**config.mk**
```make
export PLATFORM = asap7
export DESIGN_NAME = ppu_vga_scanout
export DESIGN_NICKNAME = d
export VERILOG_FILES = /design/src/rtl/ppu_vga_scanout.sv
export SDC_FILE = /design/constraint.sdc
export NUM_CORES = 1
export LEC_CHECK = 0
export BUFFER_PORTS_ARGS = -buffer_cell BUFx3_ASAP7_75t_R
export CAP_MARGIN = 20
export CORE_ASPECT_RATIO = 1.5
export CORE_MARGIN = 2
export CORE_UTILIZATION = 62
export CORNER = WC
export DETAILED_ROUTE_END_ITERATION = 8
export HOLD_SLACK_MARGIN = 8.0
export PLACE_DENSITY = 0.93
export SLEW_MARGIN = 40
export SYNTH_ARGS = -nofsm -noshare
export SYNTH_HDL_FRONTEND = slang
export SYNTH_SLANG_ARGS = --single-unit
export TNS_END_PERCENT = 100
```
**constraint.sdc**
```tcl
# times in ps, capacitances in fF
create_clock -name clk -period 710 [get_ports clk]
set_input_delay 142 -clock clk [delete_from_list [all_inputs] [get_ports clk]]
set_output_delay 142 -clock clk [all_outputs]
set_load 1 [all_outputs]
```
**src/rtl/ppu_vga_scanout.sv**
```systemverilog
// ppu_vga_scanout
//   Read side of the PPU frame buffer. Generates 640x480@60 VGA timing,
//   reads the 256x240 NES image from vga_mem and shows it 2x-scaled in a
//   centred 512x480 window, with BORDER_COLOR in the remaining visible
//   columns. Signals the PPU when vertical blank starts.
//
// Parameters
//   CLK_DIV       clk cycles per pixel tick (>= 2, so vga_data settles
//                 between the address tick and the colour tick)
//   BORDER_COLOR  RGB332 colour for visible pixels outside the window
//   V_ACTIVE, V_FRONT, V_SYNC, V_BACK
//                 vertical geometry in lines (defaults are 640x480@60)
//
// Ports
//   clk          system clock
//   rst          asynchronous reset, active-low
//   scan_en      scanout enable; low holds counters and outputs idle
//   vga_row      vga_mem read row    (v >> 1)
//   vga_col      vga_mem read column ((h - 64) >> 1)
//   vga_data     vga_mem read data, one clk after the address
//   vga_hsync    horizontal sync, active-low
//   vga_vsync    vertical sync, active-low
//   vga_r/g/b    RGB332 pixel colour
//   vga_de       display enable on active video pixels
//   vblank       vertical counter is in the blanking region
//   frame_start  one-clk pulse when vertical blank begins

module ppu_vga_scanout #(
    parameter int unsigned CLK_DIV      = 2,
    parameter logic [7:0]  BORDER_COLOR = 8'h00,
    parameter int unsigned V_ACTIVE     = 480,
    parameter int unsigned V_FRONT      = 10,
    parameter int unsigned V_SYNC       = 2,
    parameter int unsigned V_BACK       = 33
) (
    input  logic       clk,
    input  logic       rst,
    input  logic       scan_en,
    output logic [9:0] vga_row,
    output logic [9:0] vga_col,
    input  logic [7:0] vga_data,
    output logic       vga_hsync,
    output logic       vga_vsync,
    output logic [2:0] vga_r,
    output logic [2:0] vga_g,
    output logic [1:0] vga_b,
    output logic       vga_de,
    output logic       vblank,
    output logic       frame_start
);

    localparam int unsigned DIV_W = $clog2(CLK_DIV);
    localparam logic [DIV_W-1:0] DIV_LAST = DIV_W'(CLK_DIV - 1);

    // Horizontal geometry, in pixel ticks.
    localparam logic [9:0] H_ACT       = 10'd640;
    localparam logic [9:0] H_SYNC_BEG  = 10'd656;
    localparam logic [9:0] H_SYNC_END  = 10'd752;
    localparam logic [9:0] H_LAST      = 10'd799;
    localparam logic [9:0] WIN_X0      = 10'd64;
    localparam logic [9:0] WIN_X1      = 10'd576;

    // Vertical geometry, in lines.
    localparam logic [9:0] V_ACT       = 10'(V_ACTIVE);
    localparam logic [9:0] V_LAST_VIS  = 10'(V_ACTIVE - 1);
    localparam logic [9:0] V_SYNC_BEG  = 10'(V_ACTIVE + V_FRONT);
    localparam logic [9:0] V_SYNC_END  = 10'(V_ACTIVE + V_FRONT + V_SYNC);
    localparam logic [9:0] V_LAST      = 10'(V_ACTIVE + V_FRONT + V_SYNC + V_BACK - 1);

    logic [DIV_W-1:0] div_cnt;
    logic             tick;
    logic [9:0]       h;
    logic [9:0]       v;

    // Decode of the current counter position.
    logic in_win, vis, hs_raw, vs_raw;

    // Stage 1: decode registered alongside the memory address.
    logic in_win_d, vis_d, hs_raw_d, vs_raw_d;

    // Stage 2: pin registers.
    logic [7:0] color_q;
    logic [7:0] color_next;
    logic       de_q, hsync_q, vsync_q;
    logic       frame_start_q;

    assign tick = scan_en && (div_cnt == DIV_LAST);

    // NOTE: sequential state uses non-blocking assignments so every register
    // samples pre-edge values, independent of block ordering.
    always_ff @(posedge clk or negedge rst) begin
        if (!rst) begin
            div_cnt <= '0;
        end else if (!scan_en || tick) begin
            div_cnt <= '0;
        end else begin
            div_cnt <= div_cnt + DIV_W'(1);
        end
    end

    always_ff @(posedge clk or negedge rst) begin
        if (!rst) begin
            h <= '0;
            v <= '0;
        end else if (!scan_en) begin
            h <= '0;
            v <= '0;
        end else if (tick) begin
            if (h == H_LAST) begin
                h <= '0;
                v <= (v == V_LAST) ? 10'd0 : v + 10'd1;
            end else begin
                h <= h + 10'd1;
            end
        end
    end

    assign in_win = (h >= WIN_X0) && (h < WIN_X1) && (v < V_ACT);
    assign vis    = (h < H_ACT) && (v < V_ACT);
    assign hs_raw = (h >= H_SYNC_BEG) && (h < H_SYNC_END);
    assign vs_raw = (v >= V_SYNC_BEG) && (v < V_SYNC_END);

    // Address registers only move inside the window, so each NES column is
    // presented for two ticks and each NES row for two lines.
    always_ff @(posedge clk or negedge rst) begin
        if (!rst) begin
            vga_row <= '0;
            vga_col <= '0;
        end else if (!scan_en) begin
            vga_row <= '0;
            vga_col <= '0;
        end else if (tick && in_win) begin
            vga_row <= v >> 1;
            vga_col <= (h - WIN_X0) >> 1;
        end
    end

    always_ff @(posedge clk or negedge rst) begin
        if (!rst) begin
            in_win_d <= 1'b0;
            vis_d    <= 1'b0;
            hs_raw_d <= 1'b0;
            vs_raw_d <= 1'b0;
        end else if (!scan_en) begin
            in_win_d <= 1'b0;
            vis_d    <= 1'b0;
            hs_raw_d <= 1'b0;
            vs_raw_d <= 1'b0;
        end else if (tick) begin
            in_win_d <= in_win;
            vis_d    <= vis;
            hs_raw_d <= hs_raw;
            vs_raw_d <= vs_raw;
        end
    end

    // NOTE: the default assignment comes first so every path drives
    // color_next and no latch is inferred.
    always_comb begin
        color_next = 8'h00;
        if (in_win_d) begin
            color_next = vga_data;
        end else if (vis_d) begin
            color_next = BORDER_COLOR;
        end
    end

    // vga_data already reflects the stage-1 address: it was issued one tick
    // (>= 2 clk) earlier and the memory needs only one clk.
    always_ff @(posedge clk or negedge rst) begin
        if (!rst) begin
            color_q <= 8'h00;
            de_q    <= 1'b0;
            hsync_q <= 1'b1;
            vsync_q <= 1'b1;
        end else if (!scan_en) begin
            color_q <= 8'h00;
            de_q    <= 1'b0;
            hsync_q <= 1'b1;
            vsync_q <= 1'b1;
        end else if (tick) begin
            color_q <= color_next;
            de_q    <= vis_d;
            hsync_q <= ~hs_raw_d;
            vsync_q <= ~vs_raw_d;
        end
    end

    // Set by the tick that moves (799, last visible line) into blanking, so
    // the pulse occupies the clk right after that edge, together with vblank.
    always_ff @(posedge clk or negedge rst) begin
        if (!rst) begin
            frame_start_q <= 1'b0;
        end else if (!scan_en) begin
            frame_start_q <= 1'b0;
        end else begin
            frame_start_q <= tick && (h == H_LAST) && (v == V_LAST_VIS);
        end
    end

    // Gating with scan_en makes the idle levels appear as soon as scanout is
    // disabled rather than on the next clock.
    assign vga_hsync   = hsync_q | ~scan_en;
    assign vga_vsync   = vsync_q | ~scan_en;
    assign vga_de      = de_q & scan_en;
    assign vga_r       = scan_en ? color_q[7:5] : 3'd0;
    assign vga_g       = scan_en ? color_q[4:2] : 3'd0;
    assign vga_b       = scan_en ? color_q[1:0] : 2'd0;
    assign frame_start = frame_start_q & scan_en;
    assign vblank      = scan_en && (v >= V_ACT);

endmodule

```
### Word level (Yosys, flattened, before mapping)

Index checks and enable logic that the tools add are counted.

| cells by class | value |
|---|---|
| add/subtract/negate cells | 4 |
| multipliers | 0 |
| divide/modulo/power cells | 0 |
| magnitude comparators | 9 |
| equal/unequal tests | 6 |
| shift-type cells | 0 |
| multiplexer cells | 33 |
| bitwise gates (word level) | 7 |
| reduce and logical (&&, ||, !) cells | 13 |

Operators by type and width:

| kind | count |
|---|---|
| 2-to-1 mux 10 bit | 11 |
| less-than comparator 10 bit, second input constant | 3 |
| 2-to-1 mux 8 bit | 3 |
| adder 10 x 1 -> 10 bit, second input constant | 2 |
| == test 10 bit, second input constant | 2 |
| greater-or-equal comparator 10 x 9 -> 1 bit, second input constant | 2 |
| less-than comparator 10 x 9 -> 1 bit, second input constant | 2 |
| 2-to-1 mux 1 bit | 16 |
| == test 10 x 9 -> 1 bit, second input constant | 1 |
| greater-or-equal comparator 10 bit, second input constant | 1 |
| greater-or-equal comparator 10 x 7 -> 1 bit, second input constant | 1 |
| logical AND 1 bit | 10 |
| subtractor 10 x 7 -> 10 bit, second input constant | 1 |
| 2-to-1 mux 3 bit | 2 |
| inequality test 2 x 1 -> 1 bit, second input constant | 3 |
| NOT 1 bit | 3 |
| bitwise AND 1 bit | 2 |
| 2-to-1 mux 2 bit | 1 |
| OR 1 bit | 2 |
| AND reduction 2 bit | 1 |
| adder 1 bit, second input constant | 1 |
| logical NOT 1 bit | 1 |
| logical OR 1 bit | 1 |

| storage, ports and cells | value |
|---|---|
| register bits after elaboration | 57 |
| bits in latches | 0 |
| RAM bits | 0 |
| memory bits (read-only) | 0 |
| bits of input ports | 11 |
| output and inout port bits | 33 |
| logic and storage cells | 86 |
| memories | 0 |

### Longest topological paths before layout

Gate-level depths: netlist of run 1.

| depth | value |
|---|---|
| depth in word-level cells | 6 |
| depth in mapped cells | 8 |
| depth with buffers taken out | 5 |

### Worst setup path before layout of run 1

No wires, ideal clock.

| path | value |
|---|---|
| path kind | reg-to-reg |
| start | register h[1] |
| end | register v[8] |
| setup time | 35.1 ps |
| data arrival time | 427.2 ps |
| path slack | 247.7 ps |
| cell stages (with the launch flop) | 9 |
| buffers on the path | 3 |
| period minus slack after synthesis | 462.3 ps |
| cells stage by stage | DFFASRHQNx1 > OR5x1 > OR2x2 > BUFx6f > OA21x2 > BUFx6f > BUFx12f > OAI21x1 > AND3x2 |

| on the way | value |
|---|---|
| word-level cells in the longest chain between the ends | 3 |

RTL lines:

| element | line | source |
|---|---|---|
| start, declared | 72 | `logic [9:0] h;` |
| start signal, assigned | 113 | `h <= h + 10'd1;` |
| == test 10 bit | 109 | `if (h == H_LAST) begin` |
| inequality test 2 x 1 -> 1 bit (no line) | - |  |
| AND reduction 2 bit (no line) | - |  |
| end signal, assigned | 111 | `v <= (v == V_LAST) ? 10'd0 : v + 10'd1;` |
| end, declared | 73 | `logic [9:0] v;` |

Every way passes these cells.
A chain may end at the register's enable or synchronous reset.

### Final worst setup path of run 1

| path | value |
|---|---|
| start | register v[6] |
| end | output vblank |

| on the way | value |
|---|---|
| word-level cells in the longest chain between the ends | 2 |

RTL lines:

| element | line | source |
|---|---|---|
| greater-or-equal comparator 10 x 9 -> 1 bit | 210 | `assign vblank = scan_en && (v >= V_ACT);` |
| logical AND 1 bit | 210 |  |
| end, declared | 48 | `output logic vblank,` |

Every way passes these cells.

==> impl_results.md, run 1 <==
- Worst path cell trace: OR3x1 > OAI21x1 > AND2x2 > BUFx3
- Power Density: 1790 nW/um^2
- Worst setup margin: 143 ps
- YS warnings: 1
- CTS Hold Bufs: 0
- GPL Wtd Cong: 0.519
- Cell with the most instances after synthesis: DFFASRHQNx1
- Clock Sinks: 55
- Final Instance Area: between 40 and 50 um^2
- DRT Pass-1 Iters: 4
- Antenna diode count: 0
- Max-cap viol count: 0
- Place WS: 214 ps
- Final core occ: roughly 76%
- Worst-Margin Slew: between 150 and 200 ps
- Post-CTS Setup Bufs: 0
- Final Power: 87.0 uW
- GRT Resource Usage Total: 6.53%
- RSZ-0062 raised after global routing: no
- Num rows: 36
- Worst endpoint required time: 568 ps
- DR WL/cell: 1.80 um
- Crit path largest cell delay: about 150 ps
- H-tree levels: 2
- CTS tree: done
- # DRC: 0
- Worst-Skew Late Latency: 90 ps
- Post-synthesis cell type count: 34
- Post-CTS Resized: 0
- Layout cell share with drive strength beyond 1: 29.9%
- FILL cells: between 300 and 400
- Delay-heaviest family, CP: flip-flops
- Ranking of synthesized cells by area: DFFASRHQNx1 (50%), AND2x2 (5.3%), OAI22x1 (5.3%)
- Clock period minus worst slack: 567 ps
- Chip width: 10.7 um
- Vias: 2,749
- CTS buffer count: 5
- Crit path max fanout: 6
- Die Area: 150 um^2
- Status: finished, final reports clean
- Max Clock Skew: 11.9 ps
- Fin. Hold Viols: 0
- Final #Nets: 374
- Top cell type's share of synthesized area: 50.3%
- Drt total wl: 784 um
- Relative slew slack: roughly 50%
- Sum of negative setup slack: 0 ps
- Setup crit end kind: primary output
- Final setup fails: 0
- Clock buffer depth: 2
- Area of the core: ~64 um^2
- PortBufs: 41
- Layout Area Growth over Synthesis: 17.5%
- Starting Density: ~65%
- Vias per std cell: roughly 6.3
- Largest net degree at the start of global routing: 40
- Clock-pin slew on the worst setup and hold paths: around 80 ps
- Hpwl dp: 606 um
- Leading cell types by count after synthesis: DFFASRHQNx1 (55), INVx1 (43), AND2x2 (25), BUFx2 (16), OAI22x1 (15)
- Critical path class: reg2out
- Cell at the slowest stage of the critical path: DFFASRHQNx1
- Hold WC Path Type: in2async
- CTS Root Buffer Type: BUFx2
- Gate Count Post-Synth: 280
- Vias in the first global route: 2,555
- Commonest register cell after synthesis: DFFASRHQNx1
- Register area share after synthesis: 50.3%
- FMAX: 1760 MHz
- Fin crit share: 79.8%
- Syn avg cell area: ~0.15 um^2
- Slew Viols, Final: 0
- Yosys top cell by area: DFFASRHQNx1
- 1st-iter DRT viols: 28
- Critical path data arrival time: about 420 ps
- Placed cell area: 47.5 um^2
- Die Ht: 14.0 um
- First-pass GRT wire length: 1290 um
- Worst setup SP type: flop
- Flops & latches, synth: 55
- Buf/Inv on CP: 1
- DRT antenna net count: 0
- I/O Pins: 44
- Async SR Flop Fraction: 100%
- Mapped Area: 41.5 um^2
- VDD IR max: approximately 0.00067 V
- Total gr overflow: 0
- Leak: 550 nW
report_power, final:
group          switching [mW]  internal, mW
clock                  0.0229        0.0117
combinational         0.00686       0.00311
sequential           0.000866        0.0411
total                  0.0306        0.0559
area by class of cell:
cell class	count	area [um^2]	share of cell area, %
multi-input combinational	153	16.2	33.3
clock buffer	6	0.569	1.17
tap	72	2.10	4.31
timing repair buffer	48	4.42	9.07
clock inverter	2	0.175	0.359
tie	57	2.49	5.12
sequential	55	20.8	42.8
inverter	43	1.88	3.86
cell usage in the layout (no fill, tap or decap), drive strengths merged:
cell	count
INV	45
XOR2	3
OA211	5
OR4	5
AND2	25
AND3	13
BUF	54
OA21	2
OR5	1
TIELO	2
NAND2	11
OR3	11
TIEHI	55
OAI21	11
AO21	9
OR2	8
DFFASRHQN	55
AO22	9
OAI22	15
NOR2	10
AOI21	2
AND4	2
AND5	3
XNOR2	4
AO32	4
through the flow:
stage / hold slack, ps / instances
global placement: 82.8 / 426
global route: 17.5 / 436
detailed placement: 83.1 / 426
floorplan: 79.1 / 335
CTS: 67.5 / 434
finish: 24.1 / 436
state kept, by name (all words and copies together) (netlist names), 8 cells and up:
register / flops
h: 10
vga_col: 9
color_q: 8
v: 10
vga_row: 9
metal layers:
metal	GRT usage [%]	wire, um	vias up
M7	0	0	-
M6	0	0	0
M5	1.99	31	0
M4	1.47	65	35
M3	14.6	441	179
M2	13.4	246	1515
M1	-	-	1020
path summary, 6_finish.rpt:
kind                         endpoint  cells after the start  slack, ps  startpoint
max in group asynchronous    hs_raw_d                      3        531         rst
setup / recovery               vblank                      4        143        v[6]
hold reg to reg            vga_col[6]                      1         79  vga_col[6]
hold / removal             vga_col[8]                      1         24         rst
min in group clk           vga_col[6]                      1         79  vga_col[6]
setup reg to reg           vga_row[2]                      5        199        h[6]
logic make-up after synthesis:
logic type      Yosys count  synth area share [%]
simple gates             89                  19.6
buf+inv                  70                  10.4
compound gates           57                  16.8
flops                    55                  50.3
xor+xnor                  7                  2.71
other cells               2                 0.211
No activity file was read; power rests on OpenSTA's default activity.
==> run 2: changes to the inputs <==
--- a/config.mk
+++ b/config.mk
@@ -5,15 +5,16 @@
 export SDC_FILE = /design/constraint.sdc
 export NUM_CORES = 1
 export LEC_CHECK = 0
+export ABC_AREA = 1
 export BUFFER_PORTS_ARGS = -buffer_cell BUFx3_ASAP7_75t_R
 export CAP_MARGIN = 20
 export CORE_ASPECT_RATIO = 1.5
 export CORE_MARGIN = 2
-export CORE_UTILIZATION = 62
+export CORE_UTILIZATION = 53
 export CORNER = WC
 export DETAILED_ROUTE_END_ITERATION = 8
 export HOLD_SLACK_MARGIN = 8.0
-export PLACE_DENSITY = 0.93
+export PLACE_DENSITY = 0.85
 export SLEW_MARGIN = 40
 export SYNTH_ARGS = -nofsm -noshare
 export SYNTH_HDL_FRONTEND = slang
==> constraint.sdc (replaced) <==
# times in ps, capacitances in fF
create_clock -name clk -period 490 [get_ports clk]
set_input_delay 98 -clock clk [delete_from_list [all_inputs] [get_ports clk]]
set_output_delay 98 -clock clk [all_outputs]
set_load 1 [all_outputs]
==> run 2 against run 1 <==
  * Non-clock buffer count increased by 12
  * Clock-buffer cell count rose by 1
  * Critical endpoint unchanged
  * Largest power group unchanged
  * Final area up 12%
==> impl_results.md, run 2 <==
- Status: finished, final reports clean
- Worst Setup SP: v[9]
- DR WL/cell: 1.74 um
- Ranking of synthesized cells by area: DFFASRHQNx1 (46%), OAI21x1 (14%), NOR2x1 (6.2%)
- Max-cap viol count: 0
- GRT Resource Usage Total: 6.05%
- Largest net degree at the start of global routing: 49
- First-pass GRT wire length: 1400 um
- Vias per std cell: ~6.0
- Vias in the first global route: approximately 2,900
- Die Area: 176 um^2
- # DRC: 0
- Layout Area Growth over Synthesis: 21.1%
- Worst-Margin Slew: 140 ps
- Clock period minus worst slack: 452 ps
- Commonest register cell after synthesis: DFFASRHQNx1
- RSZ-0062 raised after global routing: no
- Layout cell share with drive strength beyond 1: a little under a quarter
- Top cell type's share of synthesized area: between 40 and 50%
- Leading cell types by count after synthesis: DFFASRHQNx1 (55), OAI21x1 (53), INVx1 (46), NOR2x1 (32), NAND2x1 (20)
- Crit path largest cell delay: 125 ps
- Syn avg cell area: approximately 0.14 um^2
- Starting Density: 54.5%
- Relative slew slack: 56.4%
- Power Density: 2770 nW/um^2
- Hold WC Path Type: in2async
- YS warnings: 1
- Post-CTS Resized: 0
- I/O Pins: 44
- Worst path cell trace: INVx4 > AO31x2 > AND2x2 > BUFx3
- Leak: 599 nW
- R2r startpoint: h[2]
- Inst Count DP: 488
- Max Clock Skew: 7.74 ps
- Final setup fails: 0
- Critical path data arrival time: 354 ps
- Async SR Flop Fraction: 100%
- Final cell count without fillers: 499
- H-tree levels: 2
- Num rows: 41
- Chip width: 11.5 um
- DRT antenna net count: 0
- CTS tree: done
- Gate Count Post-Synth: around 310
- Cell at the slowest stage of the critical path: DFFASRHQNx1
- Fin crit share: 92.3%
- Hpwl dp: 684 um
- Worst-Skew Late Latency: roughly 87 ps
- Register area share after synthesis: 46.4%
- Worst R2R Setup Slack: 63 ps
- 1st-iter DRT viols: 75
- Yosys top cell by area: DFFASRHQNx1
- Fin. Hold Viols: 0
- DRT Pass-1 Iters: 3
- Drt total wl: between 800 and 900 um
- Clock-pin slew on the worst setup and hold paths: 44 ps
- Post-CTS Setup Bufs: 0
- Slew Viols, Final: 0
- Antenna diode count: 0
- Crit path max fanout: 5
- Worst setup SP type: flop
- Worst endpoint required time: 392 ps
- CTS Root Buffer Type: BUFx4
- PortBufs: approximately 40
- FILL cells: 431
- Post-synthesis cell type count: 33
- CTS Hold Bufs: 0
- Top flop regs: h (10), v (10)
- Cell with the most instances after synthesis: DFFASRHQNx1
- GPL Wtd Cong: approximately 0.54
- Final #Nets: 427
- Total gr overflow: 0
- FMAX: between 2000 and 2500 MHz
- Setup crit end kind: primary output
- Sum of negative setup slack: 0 ps
- Critical path class: reg2out
- Clock buffer depth: 2
- VDD IR max: roughly 0.0013 V
- Vias: 2,997
- Flops & latches, synth: 55
- Highest-count cells in the layout ignoring fill and taps: DFFASRHQNx1 (55), TIEHIx1 (55), OAI21x1 (53)
- CTS buffer count: 5
- Area of the core: 82.5 um^2
- Mapped Area: 44.9 um^2
- Clock Sinks: 55
- Die Ht: 15.3 um
run 2: path summary, 6_finish.rpt:
check	to	cells after the start
setup / recovery	vblank	4
hold / removal	color_q[2]	2
setup reg to reg	v[7]	7
hold reg to reg	vs_raw_d	1
max in group asynchronous	v[2]	5
min in group clk	color_q[2]	3
run 2: worst max-delay path, delay by kind of cell (launching register included):
family | cells | cell delay [ps]
AO/OA/AOI/OAI | 1 | 51
buffers and inverters | 2 | 56
flip-flops | 1 | 125
AND/OR/NAND/NOR | 1 | 36
run 2: cells by family after synthesis:
logic type | count (synthesis) | share of synthesized area, %
DFF | 55 | 46.4
buffers and inverters | 70 | 8.76
other | 2 | 0.195
AOI/OAI and AO/OA | 84 | 21.6
and+or+nand+nor | 93 | 19.5
xor gates and xnor gates | 10 | 3.57
run 2: through the flow:
stage	utilization, %	hold WS, ps	power (mW)	area, um^2	setup WS (ps)
2_1_floorplan	-	55.2	0.0910	47.3	72.7
5_1_grt	65.9	20.9	0.156	54.4	24.5
6_report	65.9	24.6	0.150	54.4	37.7
3_5_place_dp	64.2	86.0	0.0959	52.9	53.9
4_1_cts	65.2	37.2	0.150	53.8	35.1
3_3_place_gp	64.1	84.9	0.0956	52.9	58.1
run 2: where the power goes:
part / internal (mW) / switching [mW]
clock: 0.0236 / 0.0316
sequential: 0.0645 / 0.00476
combinational: 0.00854 / 0.0169
run 2: per-layer routing:
layer | routed length, um | global-route usage, % | up-vias
M2 | 279 | 11.3 | 1650
M1 | - | - | 1149
M4 | 65 | 1.64 | 29
M3 | 496 | 14.3 | 169
M7 | 0 | 0 | -
M5 | 28 | 1.89 | 0
M6 | 0 | 0 | 0
run 2: cell type report:
class	instances	area [um^2]	area share, %
tie cells	57	2.49	4.58
well taps	82	2.39	4.40
repair buffers	60	5.45	10.0
flip-flops and latches	55	20.8	38.3
clock buffers	7	0.787	1.45
inverters	50	2.29	4.21
clock inverters	1	0.0875	0.161
multi-input cells	187	20.0	36.9
==> run 3: changes to the inputs <==
--- a/config.mk
+++ b/config.mk
@@ -8,7 +8,6 @@
 export ABC_AREA = 1
 export BUFFER_PORTS_ARGS = -buffer_cell BUFx3_ASAP7_75t_R
 export CAP_MARGIN = 20
-export CORE_ASPECT_RATIO = 1.5
 export CORE_MARGIN = 2
 export CORE_UTILIZATION = 53
 export CORNER = WC
==> run 3 against run 2 <==
  * Largest cell class unchanged
  * Flip-flop and latch count did not move
  * Wire length fell by 7.4%
  * Clock power fell by 12%
  * Highest routed layer unchanged
  * Global-route usage fell by 0.31 points
  * Die area fell by 0.85%
  * Critical endpoint unchanged
  * Final area fell by 1.7%
  * Hold slack improved by 12 ps
  * Critical path depth did not move
  * First-iteration DRC count rose by 37%
  * Maximum frequency fell by 2.8%
==> impl_results.md, run 3 (synthesis results as in run 2) <==
- Status: finished, final reports clean
- Vias: 3,022
- Seq pwr share: 48.4%
- Routed wl M3: approximately 400 um
- I/O Pins: 44
- WL M4: just over 80 um
- Total gr overflow: 0
- Clock power frac: between 30% and 40%
- Layout Area Growth over Synthesis: 19.1%
- Fin crit share: 95.0%
- First-pass GRT wire length: 1360 um
- Hpwl dp: 638 um
- DR WL/cell: roughly 1.7 um
- Power Density: 2680 nW/um^2
- GRT Resource Usage Total: 5.73%
- Leak: 589 nW
- Switching power: around 53 uW
- Critical path data arrival time: 367 ps
- 1st-iter DRT viols: 103
- Vias per std cell: about 6.3
- RSZ-0062 raised after global routing: no
- PortBufs: 41
- Worst R2R Setup Slack: roughly 46 ps
- VDD IR max: around 0.0012 V
- Worst endpoint required time: 392 ps
- Relative slew slack: approximately half
- FMAX: 2150 MHz
- Crit path max fanout: 5
- Area of the core: 81.3 um^2
- Highest-count cells in the layout ignoring fill and taps: DFFASRHQNx1 (55), TIEHIx1 (55), OAI21x1 (53)
- R2R Path End: v[3]
- FILL cells: about 430
- Gate power share: 17.9%
- Vias in the first global route: 2,777
- Critical path class: reg2out
- GPL Wtd Cong: between 0.5 and 0.6
- Worst setup SP type: flop
- Die Area: about 170 um^2
- Reg2reg path depth: 7
- Largest net degree at the start of global routing: 21
- Final setup fails: 0
- DRT antenna net count: 0
- Clock-pin slew on the worst setup and hold paths: 74 ps
- Sum of negative setup slack: 0 ps
- Clock buffer depth: 2
- CTS Root Buffer Type: BUFx2
- Length of routed wiring on M2: 301 um
- Max-cap viol count: 0
- DRT Pass-1 Iters: 4
- Die Ht: 13.2 um
- # DRC: 0
- Clock Sinks: 55
- Worst-Skew Late Latency: 87 ps
- CTS buffer count: 5
- R2r startpoint: h[2]
- Top Metal Used: M5
- Final #Nets: 424
- P_int: about 89 uW
- Hold WC Path Type: in2async
- Chip width: about 13 um
- Sw Share: a little under two fifths
- Top flop regs: h (10), v (10)
- Final Power: 143 uW
- Antenna diode count: 0
- Layout cell share with drive strength beyond 1: 22.9%
- Setup crit end kind: primary output
- Starting Density: between 50 and 60%
- Num rows: 33
- Clock period minus worst slack: 465 ps
- Drt total wl: 806 um
- Max Clock Skew: a little under 10 ps
- Fin. Hold Viols: 0
- CTS tree: done
- Worst-Margin Slew: 157 ps
- Slew Viols, Final: 0
- H-tree levels: 2
==> run 3: cell count changes in the layout (fill, tap and decap cells not counted), sizes merged <==
cell / change
BUF: -3
==> run 3: what timing repair did <==
item	in CTS	in global routing
hold buffers	0	1
resized for setup	0	0
setup buffers	2	0
endpoints found under the hold margin	0	16
endpoints found under the setup margin	1	0
==> run 3: cell type report <==
type	count	area [um^2]	area share, %
timing repair buffer	57	5.18	9.68
clock buffer	7	0.612	1.14
tap	66	1.92	3.60
sequential	55	20.8	39.0
inverter	50	2.29	4.28
clock inverter	1	0.102	0.191
tie	57	2.49	4.66
multi-input combinational	187	20.0	37.5
==> run 3: how the worst max path moves through the flow <==
stage          depth (start not counted)  from  slack [ps]          to
4_1_cts                                4  v[9]          24      vblank
3_5_place_dp                           7  h[2]          60        v[9]
3_3_place_gp                           7  h[2]          62        v[9]
2_1_floorplan                          7  v[8]          73  vga_row[5]
6_report                               4  v[9]          25      vblank
5_1_grt                                4  v[9]          11      vblank
==> run 3: worst max-delay path: stages, from the launching register on <==
cell         delay (ps)
DFFASRHQNx1         135
INVx4                32
AO31x2               51
AND2x2               35
BUFx3                26
==> run 3: per-stage QoR <==
step                utilization, %  hold slack, ps  instance area, um^2  std cells  setup WS, ps
floorplan                        -            55.2                 47.3        369          72.7
global placement              63.9            86.8                 51.9        466          61.5
detailed placement            64.6            86.9                 52.6        469          60.0
CTS                           65.7            9.82                 53.4        479          24.2
global route                  65.8            28.9                 53.5        480          10.6
finish                        65.8            36.6                 53.5        480          24.7
==> run 3: routing by layer <==
layer	vias to the layer above	track usage, %
M5	0	1.49
M3	194	11.5
M1	1143	-
M7	-	0
M6	0	0
M4	27	1.79
M2	1658	13.1
==> run 3: power by group through the flow <==
stage          Sequential [mW]  Combinational, mW  Clock [mW]
6_report                0.0693             0.0256      0.0484
5_1_grt                 0.0697             0.0273      0.0524
3_5_place_dp            0.0714             0.0254           0
2_1_floorplan           0.0701             0.0208           0
3_3_place_gp            0.0713             0.0239           0
4_1_cts                 0.0693             0.0255      0.0491
